--- src/rtl/perf_pkg.sv ---
// Register map and control/command bit positions for the perf-counter bank.
// The address mux and the software headers use the same offsets.
package perf_pkg;

  localparam int unsigned CTRL      = 'h00;
  localparam int unsigned EN        = 'h01;
  localparam int unsigned OVF       = 'h02;
  localparam int unsigned OVF_IE    = 'h03;
  localparam int unsigned CMD       = 'h04;
  localparam int unsigned CYCLE     = 'h05;
  localparam int unsigned CNT_BASE  = 'h08;
  localparam int unsigned SNAP_BASE = 'h10;
  localparam int unsigned SNAP_CYC  = 'h18;

  localparam int unsigned CTRL_ENABLE = 0;
  localparam int unsigned CTRL_FREEZE = 1;
  localparam int unsigned CMD_CLEAR   = 0;
  localparam int unsigned CMD_SNAP    = 1;

endpackage

--- src/rtl/perf_counter.sv ---
// 64-bit counter with clear > load > increment priority.
// wrap pulses in the cycle whose increment takes the count from all-ones to zero.
module perf_counter (
  input  logic        clk,
  input  logic        rst,
  input  logic        inc,
  input  logic        load,
  input  logic [63:0] load_val,
  input  logic        clr,
  output logic [63:0] count,
  output logic        wrap
);

  always_ff @(posedge clk or posedge rst) begin
    if (rst)
      count <= '0;
    else if (clr)
      count <= '0;
    else if (load)
      count <= load_val;
    else if (inc)
      count <= count + 64'd1;
  end

  assign wrap = inc & ~clr & ~load & (&count);

endmodule

--- src/rtl/perf_counter_bank.sv ---
// Memory-mapped performance-counter bank: event counters, cycle counter, overflow
// flags with interrupt, snapshot copies and a one-cycle registered read port.
module perf_counter_bank
  import perf_pkg::*;
#(
  parameter int N_CNT  = 8,
  parameter int ADDR_W = 6
) (
  input  logic              clk,
  input  logic              rst,
  input  logic [63:0]       ain,
  input  logic [63:0]       din,
  input  logic              wren,
  output logic [63:0]       dout,
  input  logic [N_CNT-1:0]  events,
  output logic              irq
);

  logic [ADDR_W-1:0] addr;
  logic [1:0]        ctrl;
  logic [N_CNT-1:0]  en;
  logic [N_CNT:0]    ovf;
  logic [N_CNT:0]    ovf_ie;
  logic [N_CNT:0]    ovf_clr;
  logic [N_CNT:0]    wrap;
  logic [N_CNT:0]    inc;
  logic [N_CNT:0]    load;
  logic [63:0]       cnt  [N_CNT+1];
  logic [63:0]       snap [N_CNT+1];
  logic              run;
  logic              cmd_wr;
  logic              clr_all;
  logic              snap_now;
  logic [63:0]       rd_data;
  logic              unused_addr;

  assign addr        = ain[ADDR_W-1:0];
  assign unused_addr = ^ain[63:ADDR_W];
  assign run         = ctrl[CTRL_ENABLE] & ~ctrl[CTRL_FREEZE];
  assign cmd_wr      = wren && (addr == ADDR_W'(CMD));
  assign clr_all     = cmd_wr & din[CMD_CLEAR];
  assign snap_now    = cmd_wr & din[CMD_SNAP];
  assign ovf_clr     = (wren && (addr == ADDR_W'(OVF))) ? din[N_CNT:0] : '0;

  // Slot N_CNT of every per-counter vector/array is the free-running cycle counter.
  always_comb begin
    inc  = '0;
    load = '0;
    for (int i = 0; i < N_CNT; i++) begin
      inc[i]  = events[i] & en[i] & run;
      load[i] = wren && (addr == ADDR_W'(CNT_BASE + i));
    end
    inc[N_CNT]  = run;
    load[N_CNT] = wren && (addr == ADDR_W'(CYCLE));
  end

  for (genvar g = 0; g <= N_CNT; g++) begin : g_cnt
    perf_counter u_cnt (
      .clk      (clk),
      .rst      (rst),
      .inc      (inc[g]),
      .load     (load[g]),
      .load_val (din),
      .clr      (clr_all),
      .count    (cnt[g]),
      .wrap     (wrap[g])
    );
  end

  // A wrap in the same cycle as a W1C of that bit keeps the flag set.
  always_ff @(posedge clk or posedge rst) begin
    if (rst) begin
      ctrl   <= '0;
      en     <= '0;
      ovf_ie <= '0;
      ovf    <= '0;
      irq    <= 1'b0;
    end else begin
      if (wren && (addr == ADDR_W'(CTRL)))   ctrl   <= din[1:0];
      if (wren && (addr == ADDR_W'(EN)))     en     <= din[N_CNT-1:0];
      if (wren && (addr == ADDR_W'(OVF_IE))) ovf_ie <= din[N_CNT:0];
      ovf <= (ovf & ~ovf_clr) | wrap;
      irq <= |(ovf & ovf_ie);
    end
  end

  always_ff @(posedge clk or posedge rst) begin
    if (rst) begin
      for (int i = 0; i <= N_CNT; i++) snap[i] <= '0;
    end else if (snap_now) begin
      for (int i = 0; i <= N_CNT; i++) snap[i] <= cnt[i];
    end
  end

  always_comb begin
    rd_data = '0;
    if (addr == ADDR_W'(CTRL))     rd_data = 64'(ctrl);
    if (addr == ADDR_W'(EN))       rd_data = 64'(en);
    if (addr == ADDR_W'(OVF))      rd_data = 64'(ovf);
    if (addr == ADDR_W'(OVF_IE))   rd_data = 64'(ovf_ie);
    if (addr == ADDR_W'(CYCLE))    rd_data = cnt[N_CNT];
    if (addr == ADDR_W'(SNAP_CYC)) rd_data = snap[N_CNT];
    for (int i = 0; i < N_CNT; i++) begin
      if (addr == ADDR_W'(CNT_BASE + i))  rd_data = cnt[i];
      if (addr == ADDR_W'(SNAP_BASE + i)) rd_data = snap[i];
    end
  end

  always_ff @(posedge clk or posedge rst) begin
    if (rst)
      dout <= '0;
    else
      dout <= rd_data;
  end

endmodule

--- config.mk ---
export PLATFORM = ihp-sg13g2
export DESIGN_NAME = perf_counter_bank
export DESIGN_NICKNAME = d
export VERILOG_FILES = /design/src/rtl/perf_pkg.sv /design/src/rtl/perf_counter.sv /design/src/rtl/perf_counter_bank.sv
export SDC_FILE = /design/constraint.sdc
export NUM_CORES = 2
export LEC_CHECK = 0
export BUFFER_PORTS_ARGS = -buffer_cell sg13g2_buf_2
export CAP_MARGIN = 5
export CORE_UTILIZATION = 35
export CTS_CLUSTER_DIAMETER = 50
export CTS_CLUSTER_SIZE = 6
export DETAILED_ROUTE_END_ITERATION = 12
export HOLD_SLACK_MARGIN = 0.06
export SLEW_MARGIN = 0
export SYNTH_ARGS = -nofsm -noshare
export SYNTH_HDL_FRONTEND = slang
export SYNTH_SLANG_ARGS = --single-unit
export TNS_END_PERCENT = 100
--- constraint.sdc ---
create_clock -name clk -period 24.5 [get_ports clk]
set_clock_uncertainty 0.15 [all_clocks]
set_input_delay 4.9 -clock clk [delete_from_list [all_inputs] [get_ports clk]]
set_output_delay 4.9 -clock clk [all_outputs]
set_load 0.01 [all_outputs]
==> results.json <==
{
  "status": "finished with violations",
  "violations": "max-fanout violations",
  "synth_top_cell_area_share_pct": 50.0,
  "path_buf_inv": 2,
  "critPathKind": "primary input to flop",
  "avgViaCountPerCell": 8.19,
  "netlist_area_sq_um": 122000,
  "cp.arrival_ns": 8.46,
  "peakVddDrop_mv": 1.45,
  "postRouteAntennaNets": 0,
  "finalHoldViolations": 0,
  "die_h_um": 625,
  "synth.distinct_cells": 33,
  "powerDensity_nw_per_um2": 45.5,
  "timing.fmax_mhz": 121,
  "yosys_warnings": 1,
  "ctsResizeCount": 0,
  "crit_required_ns": 24.67,
  "critPathLaunchType": "primary input",
  "rows": 155,
  "ys_seq_area_share_pct": 50.0,
  "path_cells": "buf_2, buf_1, o21ai_1, nor4_1, o21ai_1, a21oi_1, nor2_1, nor2_1",
  "cp_max_fo": 8,
  "end_kind": "flop",
  "clock_latency_ns": 0.45,
  "worst_pin_slew_ns": 2.22,
  "placed_cells": 6893,
  "synth.most_common_cell": "dfrbpq_1",
  "ctsHoldBuffers": 0,
  "relSlewSlack_pct": 11.4,
  "synth-main-ff-cell": "dfrbpq_1",
  "dp_hpwl_mm": 281,
  "grt_start_max_net_pins": 17,
  "port_buffers": 145,
  "cpPeakStageDelay_ns": 1.66,
  "die-area_sq_um": 391000,
  "synth_common_cells": "1245 x dfrbpq_1, 751 x buf_1, 639 x a22oi_1",
  "finalNonFillerCells": 7224,
  "cts_tree": "done",
  "ctsLongestPathBuffers": 4,
  "place_congestion": 0.550,
  "ios": 204,
  "grt_pass1_wl_mm": 506,
  "die_x_um": 625,
  "timing.hold.ws_ns": 0.132,
  "syn_nets": 7273,
  "syn_area_per_cell_sq_um": 17.1,
  "clkTransAtPathRegs_ns": 0.02,
  "drv_fanout": 1,
  "drc": 0,
  "fin_nets": 7307,
  "crit_family": "simple AND/OR/NAND/NOR gates",
  "syn2layout_area_growth_pct": 8.29,
  "yosysTopAreaCell": "dfrbpq_1",
  "grt_overflow_total": 0,
  "utilization_pct": 38.2,
  "hold_path.class": "flop to flop",
  "finalCriticalPeriod_ns": 8.29,
  "tap_cells": 0,
  "cp_slowest_cell": "nor4_1",
  "routed-via-count": 59200,
  "synth_seq_cells": 1245,
  "drt_pass1_iterations": 6,
  "finalWirelength_mm": 362,
  "clockRootBuffer": "buf_16",
  "postCtsSetupRepairBufs": 0,
  "antenna_found_initial": 4,
  "start_util_pct": 35.3,
  "rsz0062_at_grt": "false",
  "yosys-top-cells-area": "dfrbpq_1 50%, mux2_1 7.4%, a22oi_1 5.7%",
  "drv_cap": 0,
  "coreArea_sq_um": 345000,
  "drt_iter0_drc": 5909,
  "post-route-period-util_pct": 33.8,
  "grt_pass1_vias": 56400,
  "track_usage_pct": 11.5,
  "cts_buffers": 273,
  "cts.sinks": 1245,
  "p_leak_nw": 14200,
  "synth_cells": 7134,
  "h-tree-depth": 5,
  "slew_violations": 0,
  "wl_per_cell_um": 50.2,
  "drive_above_1_share_pct": 6.72,
  "setup_violations": 0,
  "setup_tns_ns": 0
}
-- registers in the layout, summed over array words and instances (netlist names) --
register	count
snap	576
g_cnt.u_cnt.count	576
en	8
irq	1
ctrl	2
ovf_ie	9
dout	64
ovf	9
-- placed cells by master (no fill, tap or decap), types with 37 or more instances in the layout --
cell type,synthesis,routed
inv_1,114,139
a21oi_1,378,378
a221oi_1,98,98
mux2_1,499,499
nand4_1,310,310
a22oi_1,639,639
and3_1,49,49
o21ai_1,582,582
xnor2_1,182,182
nand3_1,240,240
nor4_1,45,45
buf_2,434,145
and2_1,81,81
nor2_1,318,318
buf_1,751,848
xor2_1,270,270
dfrbpq_1,1245,1245
buf_16,0,273
nand2b_1,37,37
nand2_1,516,516
nor3_1,108,108
and4_1,60,60
-- cells by family after synthesis --
group           count (synthesis)  synth area share (%)
simple gates                 1875                  14.0
buf+inv                      1348                  8.91
flops                        1245                  50.0
mux                           499                  7.43
compound gates               1715                  14.2
xor+xnor                      452                  5.38
-- final cells by class --
class / count / area (sq um)
Antenna cell: 2 / 10.9
Clock buffer: 280 / 12500
Clock inverter: 49 / 319
Fill cell: 21000 / 213000
Inverter: 114 / 622
Multi-Input combinational cell: 4541 / 50000
Sequential cell: 1245 / 61000
Timing Repair Buffer: 993 / 7470
-- power by group --
group | switching (mW) | internal [mW]
registers | 0.235 | 3.05
logic | 0.177 | 0.142
clock network | 0.748 | 1.65
-- per-layer routing --
metal   track usage [%]  wire [um]
Metal5            0.231       3340
Metal2             26.0     160000
Metal3             19.4     168000
Metal4             1.09      30700
-- worst min-delay path: stages, from the launching register on --
cell      delay, ns
dfrbpq_1       0.17
nand2_1        0.04
o21ai_1        0.04
-- worst paths after layout --
kind                                          start                       end  slack, ns  depth (start not counted)
setup / recovery                             ain[0]  g_cnt[8].u_cnt.count[15]      16.21                          8
hold / removal                            snap[209]                 snap[209]       0.13                          2
setup reg to reg           g_cnt[1].u_cnt.count[17]  g_cnt[1].u_cnt.count[63]      20.55                          7
hold reg to reg                           snap[209]                 snap[209]       0.13                          2
max in group asynchronous                       rst                 snap[304]      16.65                         14
min in group asynchronous                       rst                  dout[16]       4.52                          2
-- through the flow --
step	setup WS [ns]	power (mW)	area [sq um]
6_report	16.21	6.01	132000
4_1_cts	16.63	5.96	132000
5_1_grt	16.38	6.10	132000
2_1_floorplan	8.80	3.59	122000
3_5_place_dp	16.07	3.60	119000
3_3_place_gp	16.10	3.59	119000
Power figures use the tool's default switching activity.
